`src/rtl/alu_arbiter.sv`:
```
// Round-robin arbiter sharing one external ALU between two requesters, one op in flight.
// Optional macro ALU_ARB_ILLEGAL_EN adds illegal-opcode rejection and the resp_err port.
module alu_arbiter #(
  parameter int WIDTH = 32
) (
  input  logic             clk,
  input  logic             rst_n,
  input  logic             req0_valid,
  input  logic             req1_valid,
  output logic             req0_ready,
  output logic             req1_ready,
  input  logic [WIDTH-1:0] req0_a,
  input  logic [WIDTH-1:0] req0_b,
  input  logic [WIDTH-1:0] req1_a,
  input  logic [WIDTH-1:0] req1_b,
  input  logic [3:0]       req0_op,
  input  logic [3:0]       req1_op,
  output logic             resp_valid,
  input  logic             resp_ready,
  output logic             resp_id,
  output logic [WIDTH-1:0] resp_result,
  output logic             resp_zero,
`ifdef ALU_ARB_ILLEGAL_EN
  output logic             resp_err,
`endif
  output logic [WIDTH-1:0] alu_entr1,
  output logic [WIDTH-1:0] alu_entr2,
  output logic [3:0]       alu_ctrl,
  input  logic [WIDTH-1:0] alu_result,
  input  logic             alu_zero
);

  typedef enum logic [1:0] {
    IDLE = 2'd0,
    EXEC = 2'd1,
    RESP = 2'd2
  } state_t;

  state_t             r_state;
  state_t             w_next;
  logic               r_last;
  logic [WIDTH-1:0]   r_a;
  logic [WIDTH-1:0]   r_b;
  logic [3:0]         r_op;
  logic               r_id;
  logic               r_resp_valid;
  logic               r_resp_id;
  logic [WIDTH-1:0]   r_resp_result;
  logic               r_resp_zero;
  logic               w_gnt_id;
  logic               w_idle_ok;
  logic               w_hs;
  logic               w_is_branch;
  logic               w_illegal;

  // Round-robin grant; ready only in IDLE and never while reset is asserted.
  always_comb begin
    if (req0_valid && req1_valid) begin
      w_gnt_id = ~r_last;
    end else if (req1_valid) begin
      w_gnt_id = 1'b1;
    end else begin
      w_gnt_id = 1'b0;
    end
    w_idle_ok  = (r_state == IDLE) && rst_n;
    req0_ready = w_idle_ok && req0_valid && !w_gnt_id;
    req1_ready = w_idle_ok && req1_valid && w_gnt_id;
    w_hs       = w_idle_ok && (req0_valid || req1_valid);
  end

  // Decode of the latched opcode.
  always_comb begin
    w_is_branch = (r_op == 4'b0110) || (r_op == 4'b0111) || (r_op == 4'b1111);
`ifdef ALU_ARB_ILLEGAL_EN
    w_illegal   = r_op[3] && (r_op != 4'b1111);
`else
    w_illegal   = 1'b0;
`endif
  end

  // Shared ALU is driven only during EXEC, and not at all for rejected opcodes.
  always_comb begin
    if ((r_state == EXEC) && !w_illegal) begin
      alu_entr1 = r_a;
      alu_entr2 = r_b;
      alu_ctrl  = r_op;
    end else begin
      alu_entr1 = {WIDTH{1'b0}};
      alu_entr2 = {WIDTH{1'b0}};
      alu_ctrl  = 4'b0000;
    end
  end

  // State register.
  always_ff @(posedge clk or negedge rst_n) begin
    if (!rst_n) begin
      r_state <= IDLE;
    end else begin
      r_state <= w_next;
    end
  end

  // Next-state logic.
  always_comb begin
    w_next = r_state;
    case (r_state)
      IDLE: begin
        if (w_hs) begin
          w_next = EXEC;
        end else begin
          w_next = IDLE;
        end
      end
      EXEC: w_next = RESP;
      RESP: begin
        if (resp_ready) begin
          w_next = IDLE;
        end else begin
          w_next = RESP;
        end
      end
      default: w_next = IDLE;
    endcase
  end

  // Request latch and round-robin pointer; the pointer moves only on handshake.
  always_ff @(posedge clk or negedge rst_n) begin
    if (!rst_n) begin
      r_last <= 1'b1;
      r_a    <= {WIDTH{1'b0}};
      r_b    <= {WIDTH{1'b0}};
      r_op   <= 4'b0000;
      r_id   <= 1'b0;
    end else if (w_hs) begin
      r_last <= w_gnt_id;
      r_id   <= w_gnt_id;
      r_a    <= w_gnt_id ? req1_a : req0_a;
      r_b    <= w_gnt_id ? req1_b : req0_b;
      r_op   <= w_gnt_id ? req1_op : req0_op;
    end else begin
      r_last <= r_last;
    end
  end

  // Response registers: captured at the end of EXEC, held until consumed.
  always_ff @(posedge clk or negedge rst_n) begin
    if (!rst_n) begin
      r_resp_valid  <= 1'b0;
      r_resp_id     <= 1'b0;
      r_resp_result <= {WIDTH{1'b0}};
      r_resp_zero   <= 1'b0;
    end else if (r_state == EXEC) begin
      r_resp_valid  <= 1'b1;
      r_resp_id     <= r_id;
      r_resp_result <= (w_is_branch || w_illegal) ? {WIDTH{1'b0}} : alu_result;
      r_resp_zero   <= w_is_branch && !w_illegal && alu_zero;
    end else if ((r_state == RESP) && resp_ready) begin
      r_resp_valid  <= 1'b0;
    end else begin
      r_resp_valid  <= r_resp_valid;
    end
  end

`ifdef ALU_ARB_ILLEGAL_EN
  logic r_resp_err;

  // Error flag accompanies the response of a rejected opcode.
  always_ff @(posedge clk or negedge rst_n) begin
    if (!rst_n) begin
      r_resp_err <= 1'b0;
    end else if (r_state == EXEC) begin
      r_resp_err <= w_illegal;
    end else begin
      r_resp_err <= r_resp_err;
    end
  end

  assign resp_err = r_resp_err;
`endif

  assign resp_valid  = r_resp_valid;
  assign resp_id     = r_resp_id;
  assign resp_result = r_resp_result;
  assign resp_zero   = r_resp_zero;

endmodule

```
`config.mk`:
```
export PLATFORM = asap7
export DESIGN_NAME = alu_arbiter
export DESIGN_NICKNAME = d
export VERILOG_FILES = /design/src/rtl/alu_arbiter.sv
export SDC_FILE = /design/constraint.sdc
export NUM_CORES = 1
export LEC_CHECK = 0
export BUFFER_PORTS_ARGS = -buffer_cell BUFx2_ASAP7_75t_R
export CAP_MARGIN = 40
export CORE_UTILIZATION = 25
export CORNER = BC
export DETAILED_ROUTE_END_ITERATION = 12
export PLACE_DENSITY = 0.56
export SLEW_MARGIN = 40
export SYNTH_ARGS = -nofsm -noshare
export SYNTH_HDL_FRONTEND = slang
export SYNTH_SLANG_ARGS = --single-unit
```
`constraint.sdc`:
```
# times in ps, capacitances in fF
create_clock -name clk -period 210 [get_ports clk]
set_clock_uncertainty 20 [all_clocks]
set_input_delay 31.5 -clock clk [delete_from_list [all_inputs] [get_ports clk]]
set_output_delay 31.5 -clock clk [all_outputs]
set_load 0.5 [all_outputs]
```
==> qor.csv, run 1 <==
metric,value,unit
Final setup viols,161,
Hold WC Path Type,in -> reg,
Clock Power Share,12.4,%
WS Path Type,reg -> out,
Finished Layout Cells,1449,
core area,338.1,sq um
DRC,0,
"Clk Latency, worst-skew pair",51,ps
Worst-Margin Slew,133.7,ps
final count of hold timing violations,0,
Antenna Nets Post-Route,0,
M4 WL,461,um
unrepaired setup endpoints after global routing,yes,
CP startpoint kind,register,
CTS tree,built,
H-tree Lvls,3,
Pre-antenna DRT Iters,4,
Die Y,20.44,um
Cells after Synth,596,
FMAX,4281,MHz
Max Cap Viol,0,
post-route cell area,144.7,sq um
Filler Cell Count,1611,
relative slew slack,58.21,%
switch share,31.77,%
wire length on M3,1454,um
Layout area overhead,70.16,%
Yosys warnings,1,
Crit. End Element,output port,
1st-iter DRT viols,216,
DR vias/cell,6.211,
Synth top area share,47.70,%
clk slew on worst S/H paths,23,ps
Slew Limit Fails,0,
"Core Util, Final",42.80,%
clk root buf,BUFx4,
Worst VDD drop,5.187,mV
slack of the critical path,-23.56,ps
"FFs w/ async S/R, synth",100.0,%
multi-input combinational cell area,35.06,sq um
via count,9000,
reg2reg start,r_state[1],
vias in the first global route,7896,
GPL Wtd Cong,0.5664,
CP Max Fanout,11,
Row Count,68,
"Seq/Total Area, Yosys",47.70,%
reg2reg path depth,7,
reg-to-reg endpoint,r_b[30],
GR Util All Layers,7.963,%
DP Worst Slack,-2.860,ps
largest area contributor in the netlist,DFFASRHQNx1,
Worst Path Arrival,182,ps
Area after DPL,112.4,sq um
dpl cells,1084,
starting density of the core,25.15,%
Mean Syn Cell Area,0.1427,sq um
worst setup path startpoint,r_state[0],
violated checks,negative setup slack,
WHS,4.702,ps
share of cells above drive strength 1,61.84,%
largest net degree at the start of global routing,47,
Netlist cell types,25,
Period minus WS final,233.6,ps
PD cells,26470,mW/mm^2
CTS Buf Count,9,
WL M2,1134,um
Comb power frac,50.7,%
Lkg Pwr,77.64,nW
Post-Route WL,3178,um
register bit total from synthesis,107,
grt total ovfl,0,
Worst EP required,159,ps
Netlist Area Pre-Place,85.03,sq um
Final nets,1482,
P_int,2.613,mW
Post-synth top flop,DFFASRHQNx1,
register area,40.56,sq um
quantity of I/O buffers inserted on ports,278,
Switch Pwr,1.217,mW
first-pass GRT wire length,4192,um
I/O Pins,279,
DR WL/cell,2.193,um
"top cells by area, synth","DFFASRHQNx1 48%, AO221x1 12%, OA21x2 8.3%, AND3x1 7.3%, AND2x2 7.0%",
DP HPWL,1904,um
fin crit share,111.2,%
full die area,417.9,sq um
setup TNS,-1842,ps
status,"finished, violations left",
clock sinks,107,
CTS Buffer Depth,2,
die width,20.44,um
Setup crit end,alu_entr1[11],
sequential power share,36.9,%
Total Power,3.830,mW
antenna cells,0,
register-to-register path setup slack,-11,ps
-- layout by cell type, fill, tap and decap left out, drive strengths merged --
cell       Yosys  final
TIEHI          1    107
OA21          69     69
AO221         68     68
INV          108    111
AOI21          1      1
AO22          33     33
OR3            1      1
OA211          1      1
NAND2          3      3
AND2          68     68
OAI21          1      1
DFFASRHQN    107    107
NOR2           1      1
AO21           4      4
BUF           57    665
AND3          72     72
OA22           1      1
-- repair_timing --
| item | in CTS | in global routing |
|---|---|---|
| hold buffers | 222 | 86 |
| setup buffers | 5 | 13 |
| hold endpoints to repair | 183 | 87 |
| pin swaps | 6 | 11 |
| gates cloned | 2 | 21 |
| resized for setup | 5 | 104 |
| endpoints found under the setup margin | 102 | 141 |
-- layer usage --
metal,GRT usage (%),share of wire [%],vias up
M3,14.75,46,706
M4,3.625,15,134
M2,18.64,36,4792
M7,0,0,-
M1,-,-,3364
M6,0,0.094,0
M5,2.224,3.9,4
-- cell usage after synthesis (2+ instances only) --
cell type    count
AO22x1          33
AND3x1          71
AND2x2          68
BUFx3            9
INVx1          106
BUFx4f           2
BUFx2           43
AO21x1           3
DFFASRHQNx1    107
AO221x1         68
NAND2x1          3
BUFx6f           2
OA21x2          69
-- cells by family after synthesis --
family	share of synthesized area (%)
AND/OR/NAND/NOR	15.05
AO/OA/AOI/OAI	26.05
other	0.05144
buffers and inverters	11.15
flip-flops	47.70
-- final cells by class --
cell class	instances	area share (%)
clock inverters	2	0.1310
repair inverters	1	0.04031
flip-flops and latches	107	28.03
repair buffers	651	37.08
well taps	136	2.741
inverters	108	3.295
clock buffers	14	1.209
tie cells	107	3.235
multi-input cells	323	24.23
-- worst min-delay path by stage --
stage | start | endpoint | cells after the start
floorplan | rst_n | r_last | 0
global placement | alu_result[27] | resp_result[27] | 2
detailed placement | alu_result[15] | resp_result[15] | 2
CTS | alu_result[3] | resp_result[3] | 4
global route | resp_ready | r_state[1] | 5
finish | resp_ready | r_state[1] | 5
-- power groups by stage --
| stage | sequential, mW | combinational [mW] | clock [mW] |
|---|---|---|---|
| floorplan | 1.43 | 1.07 | 0 |
| global placement | 1.44 | 1.54 | 0 |
| detailed placement | 1.44 | 1.55 | 0 |
| CTS | 1.41 | 1.70 | 0.485 |
| global route | 1.43 | 2.04 | 0.506 |
| finish | 1.41 | 1.94 | 0.476 |
-- worst max-delay path, cell delays in order (launching register included) --
cell	delay [ps]
DFFASRHQNx1	49
INVx2	12
BUFx6f	18
BUFx6f	18
AND3x1	19
BUFx2	13
-- flip-flops by register name, indices dropped and copies added (netlist names), 2 cells and up --
register	cells
r_state	2
r_a	32
r_op	4
resp_result	32
r_b	32
(Power assumes the default switching activity.)
==> run 2: changes to the inputs <==
Settings changed: CORE_ASPECT_RATIO set to 0.75.
==> run 2 against run 1 <==
The run still ends with negative setup slack unresolved; final area fell by 0.23%; combinational power about the same; non-clock buffer count grew 2; power increased by 0.26%; first-iteration DRC count increased by 25%; largest cell class unchanged; highest routed layer is now M5.
==> qor.csv, run 2 (synthesized netlist as in run 1, its figures left out) <==
metric,value,unit,change
Die Y,17.97,um,was 20.44 um
first-pass GRT wire length,4270,um,was 4192 um
PD cells,26600,mW/mm^2,"was 26,470 mW/mm^2"
die width,23.30,um,was 20.44 um
Final nets,1485,,"was 1,482"
Slew Limit Fails,0,,unchanged
Total Power,3.840,mW,was 3.830 mW
Crit. End Element,output port,,unchanged
Worst EP required,159,ps,about the same
hold depth,5,,unchanged
Layout area overhead,69.77,%,was 70.16%
violated checks,negative setup slack,,unchanged
Worst VDD drop,6.995,mV,was 5.187 mV
share of cells above drive strength 1,63.27,%,was 61.84%
dpl cells,1066,,"was 1,084"
Antenna Nets Post-Route,0,,unchanged
"Core Util, Final",43.44,%,was 42.80%
grt total ovfl,0,,unchanged
reg2reg start,r_state[0],,was r_state[1]
GPL Wtd Cong,0.5354,,was 0.5664
"commonest non-fill, non-tap cell in the layout",BUFx2,,unchanged
CTS tree,built,,unchanged
fin crit share,111.1,%,was 111.2%
Switch Pwr,1.223,mW,was 1.217 mW
I/O Pins,279,,unchanged
register-to-register path setup slack,-20,ps,was -11 ps
Comb power frac,50.7,%,about the same
reg2reg path depth,9,,was 7
starting density of the core,25.59,%,was 25.15%
vias in the first global route,7844,,"was 7,896"
clk slew on worst S/H paths,24,ps,was 23 ps
reg-to-reg endpoint,r_a[15],,was r_b[30]
Filler Cell Count,1614,,"was 1,611"
switch share,31.85,%,was 31.77%
H-tree Lvls,3,,unchanged
unrepaired setup endpoints after global routing,yes,,unchanged
WS Path Type,reg -> out,,unchanged
register area,40.56,sq um,unchanged
full die area,418.6,sq um,was 417.9 sq um
Period minus WS final,233.3,ps,was 233.6 ps
1st-iter DRT viols,271,,was 216
antenna cells,0,,unchanged
largest net degree at the start of global routing,51,,was 47
CTS Buffer Depth,2,,unchanged
P_int,2.617,mW,was 2.613 mW
quantity of I/O buffers inserted on ports,278,,unchanged
DRC,0,,unchanged
status,"finished, violations left",,unchanged
Hold WC Path Type,in -> reg,,unchanged
via count,8939,,"was 9,000"
Max Cap Viol,0,,unchanged
Finished Layout Cells,1431,,"was 1,449"
worst hold endpoint,resp_result[21],,was r_state[1]
final count of hold timing violations,0,,unchanged
multi-input combinational cell area,35.40,sq um,was 35.06 sq um
Final setup viols,138,,was 161
Post-Route WL,3092,um,was 3178 um
GR Util All Layers,8.134,%,was 7.963%
min-delay src,alu_result[21],,was resp_ready
slack of the critical path,-23.30,ps,was -23.56 ps
clk root buf,BUFx4,,unchanged
Worst-Margin Slew,187.0,ps,was 133.7 ps
Worst Path Arrival,182,ps,about the same
relative slew slack,41.55,%,was 58.21%
CP startpoint kind,register,,unchanged
DR vias/cell,6.247,,was 6.211
setup TNS,-2340,ps,was -1842 ps
CP Max Fanout,17,,was 11
sequential power share,36.9,%,about the same
DR WL/cell,2.161,um,was 2.193 um
"Clk Latency, worst-skew pair",51,ps,about the same
core area,332.3,sq um,was 338.1 sq um
CTS Buf Count,9,,unchanged
Lkg Pwr,77.90,nW,was 77.64 nW
worst setup path startpoint,r_state[0],,unchanged
DP HPWL,1927,um,was 1904 um
Pre-antenna DRT Iters,4,,unchanged
most frequent cells in the layout,"558 x BUFx2, 107 x DFFASRHQNx1, 107 x TIEHIx1, 105 x INVx1, 70 x AND3x1",,"was 541 x BUFx2, 107 x DFFASRHQNx1, 107 x TIEHIx1, 106 x INVx1, 70 x AND3x1"
Clock Power Share,12.4,%,about the same
clock sinks,107,,unchanged
FMAX,4286,MHz,was 4281 MHz
Row Count,58,,was 68
## run 2: cell count changes in the layout (fill, tap and decap cells not counted), moves of 2 or more
cell     previous run  this run
AO22x2              0        15
BUFx8               4         0
BUFx2             541       558
BUFx12              1         3
BUFx3              66        51
BUFx12f            10        14
BUFx16f             3         1
AO22x1             33        18
## run 2: routing by layer
layer | part of all wire [%] | up-vias | global-route usage (%) | routed length [um]
M1 | - | 3369 | - | -
M2 | 38 | 4756 | 19.19 | 1185
M3 | 44 | 655 | 14.80 | 1375
M4 | 12 | 159 | 3.731 | 382
M5 | 4.8 | 0 | 2.496 | 148
M6 | 0 | 0 | 0 | 0
M7 | 0 | - | 0 | 0
## run 2: how the worst max path moves through the flow
stage / end / slack [ps]
finish: alu_entr1[1] / -23
global route: alu_entr2[21] / -31
detailed placement: r_a[31] / 13
CTS: alu_entr2[24] / -25
floorplan: r_a[0] / 23
global placement: resp_result[12] / 13
## run 2: critical path, cell delays in order, from the launching register on
cell and delay [ps]:
DFFASRHQNx1 51, INVx3 19, BUFx12f 17, AND3x1 21
BUFx3 13
## run 2: power groups by stage
stage | registers [mW] | logic [mW] | clock network, mW
5_1_grt | 1.43 | 2.04 | 0.507
2_1_floorplan | 1.43 | 1.07 | 0
3_5_place_dp | 1.44 | 1.55 | 0
6_report | 1.42 | 1.95 | 0.476
4_1_cts | 1.42 | 1.73 | 0.490
3_3_place_gp | 1.44 | 1.55 | 0
## run 2: layout make-up
cell class,instances,share of cell area [%]
inverter,108,3.353
sequential,107,28.10
timing repair buffer,653,37.04
clock buffer,13,1.172
tap,116,2.343
multi-input combinational,323,24.52
clock inverter,2,0.1313
tie,107,3.242
timing repair inverter,2,0.1010
## run 2: through the flow
step	worst slack, ps	area, sq um	hold slack (ps)
floorplan	22.89	89.67	-14.29
global placement	13.16	111.7	22.94
detailed placement	12.54	112.0	22.81
CTS	-25.46	132.5	-9.907
global route	-30.84	144.4	0.2308
finish	-23.30	144.4	4.414
## run 2: what timing repair did
action                                  in CTS  in global routing
pin swaps                                   16                 18
cloned                                       4                 14
endpoints found under the setup margin      70                166
hold buffers                               220                 89
resized for setup                           46                 82
setup buffers                               10                 13
hold endpoints to repair                   129                 89
==> run 3: changes to the inputs <==
Settings changed: BUFFER_PORTS_ARGS -buffer_cell BUFx2_ASAP7_75t_R to not set, DONT_BUFFER_PORTS set to 1, PLACE_DENSITY 0.56 to 0.49, SETUP_SLACK_MARGIN set to 2.0.
==> run 3 against run 2 <==
The run ends with negative hold slack, negative setup slack unresolved; fmax up 1.7%; non-clock buffer count down 228; core utilization down 5.0 points; critical endpoint is now r_a[5]; highest routed layer unchanged.
==> qor.csv, run 3 (synthesized netlist as in run 1, its figures left out) <==
metric,value,unit,change
Final setup viols,138,,unchanged
post-route cell area,127.8,sq um,was 144.4 sq um
worst hold endpoint,r_a[26],,was resp_result[21]
Worst-Margin Slew,168.5,ps,was 187.0 ps
DRC,0,,unchanged
GR Layer Usage M4,3.965,%,was 3.731%
min-delay src,req0_a[26],,was alu_result[21]
1st-iter DRT viols,232,,was 271
CTS Buffer Depth,2,,unchanged
clock sinks,107,,unchanged
Worst Path Arrival,248,ps,was 182 ps
Max Cap Viol,0,,unchanged
antenna cells,0,,unchanged
H-tree Lvls,3,,unchanged
Finished Layout Cells,1204,,"was 1,431"
WS Path Type,reg -> reg,,was reg -> out
clk root buf,BUFx4,,unchanged
FMAX,4360,MHz,was 4286 MHz
register-to-register path setup slack,-19,ps,was -20 ps
CTS Buf Count,9,,unchanged
Crit. End Element,register,,was output port
Final nets,1257,,"was 1,485"
CTS tree,built,,unchanged
slack of the critical path,-19.38,ps,was -23.30 ps
"commonest non-fill, non-tap cell in the layout",BUFx2,,unchanged
GR M2 Demand/Resource,18.00,%,was 19.19%
fin crit share,109.2,%,was 111.1%
vias in the first global route,6446,,"was 7,844"
GPL Wtd Cong,0.5368,,was 0.5354
quantity of I/O buffers inserted on ports,0,,was 278
DP Worst Slack,14.45,ps,was 12.54 ps
die width,23.30,um,unchanged
starting density of the core,25.59,%,unchanged
relative slew slack,47.33,%,was 41.55%
via count,8190,,"was 8,939"
full die area,418.6,sq um,unchanged
I/O Pins,279,,unchanged
DP HPWL,1679,um,was 1927 um
most frequent cells in the layout,"367 x BUFx2, 107 x DFFASRHQNx1, 107 x TIEHIx1, 106 x INVx1",,"was 558 x BUFx2, 107 x DFFASRHQNx1, 107 x TIEHIx1, 105 x INVx1, 70 x AND3x1"
hold depth,3,,was 5
Worst EP required,229,ps,was 159 ps
Slew Limit Fails,0,,unchanged
DR vias/cell,6.802,,was 6.247
Filler Cell Count,1565,,"was 1,614"
CP Max Fanout,6,,was 17
M3 Usage GRT,13.22,%,was 14.80%
reg2reg path depth,9,,unchanged
Period minus WS final,229.4,ps,was 233.3 ps
Die Y,17.97,um,unchanged
first-pass GRT wire length,3852,um,was 4270 um
CP startpoint kind,register,,unchanged
Layout area overhead,50.29,%,was 69.77%
gr busiest metal,M2,,unchanged
violated checks,"negative hold slack, negative setup slack",,was negative setup slack
DR WL/cell,2.520,um,was 2.161 um
Row Count,58,,unchanged
largest net degree at the start of global routing,101,,was 51
setup TNS,-1440,ps,was -2340 ps
share of cells above drive strength 1,54.14,%,was 63.27%
"Clk Latency, worst-skew pair",51,ps,about the same
dpl cells,781,,"was 1,066"
Area after DPL,90.91,sq um,was 112.0 sq um
final count of hold timing violations,65,,was 0
Worst VDD drop,6.686,mV,was 6.995 mV
Post-Route WL,3034,um,was 3092 um
Pre-antenna DRT Iters,4,,unchanged
unrepaired setup endpoints after global routing,yes,,unchanged
Antenna Nets Post-Route,0,,unchanged
Hold WC Path Type,in -> reg,,unchanged
clk slew on worst S/H paths,27,ps,was 24 ps
PD cells,27110,mW/mm^2,"was 26,600 mW/mm^2"
Lkg Pwr,65.92,nW,was 77.90 nW
reg-to-reg endpoint,r_a[5],,was r_a[15]
WHS,-16.66,ps,was 4.414 ps
core area,332.3,sq um,unchanged
status,"finished, violations left",,unchanged
GR Util All Layers,7.583,%,was 8.134%
grt total ovfl,0,,unchanged
Total Power,3.464,mW,was 3.840 mW
reg2reg start,r_state[0],,unchanged
"Core Util, Final",38.45,%,was 43.44%
[run 3: layout make-up]
class	count	area, sq um	area share (%)
clock buffer	13	1.371	1.072
timing repair inverter	2	0.2041	0.1597
multi-input combinational	323	35.24	27.58
inverter	108	4.928	3.856
clock inverter	3	0.2624	0.2054
tie	107	4.680	3.662
timing repair buffer	425	37.16	29.08
tap	116	3.383	2.647
sequential	107	40.56	31.74
[run 3: routing by layer]
metal  share of wire, %  routed length (um)  vias up
M1                    -                   -     2914
M2                   37                1113     4422
M3                   44                1334      690
M4                   14                 413      164
M5                  5.7                 172        0
M6                    0                   0        0
M7                    0                   0        -
[run 3: worst max path at each step]
stage / from / to / slack, ps / depth (start not counted)
2_1_floorplan: r_state[0] / r_a[0] / 23 / 6
3_3_place_gp: r_state[0] / r_a[23] / 12 / 5
3_5_place_dp: r_state[0] / r_a[23] / 14 / 5
4_1_cts: r_state[0] / alu_entr1[2] / -15 / 4
5_1_grt: r_state[0] / r_a[8] / -23 / 9
6_report: r_state[0] / r_a[5] / -19 / 9
[run 3: worst max-delay path, stage by stage (launching register included)]
cell and delay (ps):
DFFASRHQNx1 45, BUFx6f 18, BUFx6f 14, AND3x4 20, OAI21x1 19, BUFx6f 23, INVx8 10, BUFx6f 14
BUFx12f 12, OA21x2 16
[run 3: power breakdown]
part / leakage (nW) / internal [mW] / switching (mW) / total (mW)
registers: 12.7 / 1.30 / 0.117 / 1.42
logic: 52.0 / 0.856 / 0.757 / 1.61
clock network: 1.24 / 0.163 / 0.268 / 0.432
total: 65.9 / 2.32 / 1.14 / 3.46
[run 3: timing repair]
item | 4_1_cts | 5_1_grt
hold buffers | 165 | 201
endpoints found under the hold margin | 213 | 101
endpoints found under the setup margin | 70 | 162
setup buffers | 8 | 10
cloned | 9 | 14
pin swaps | 23 | 19
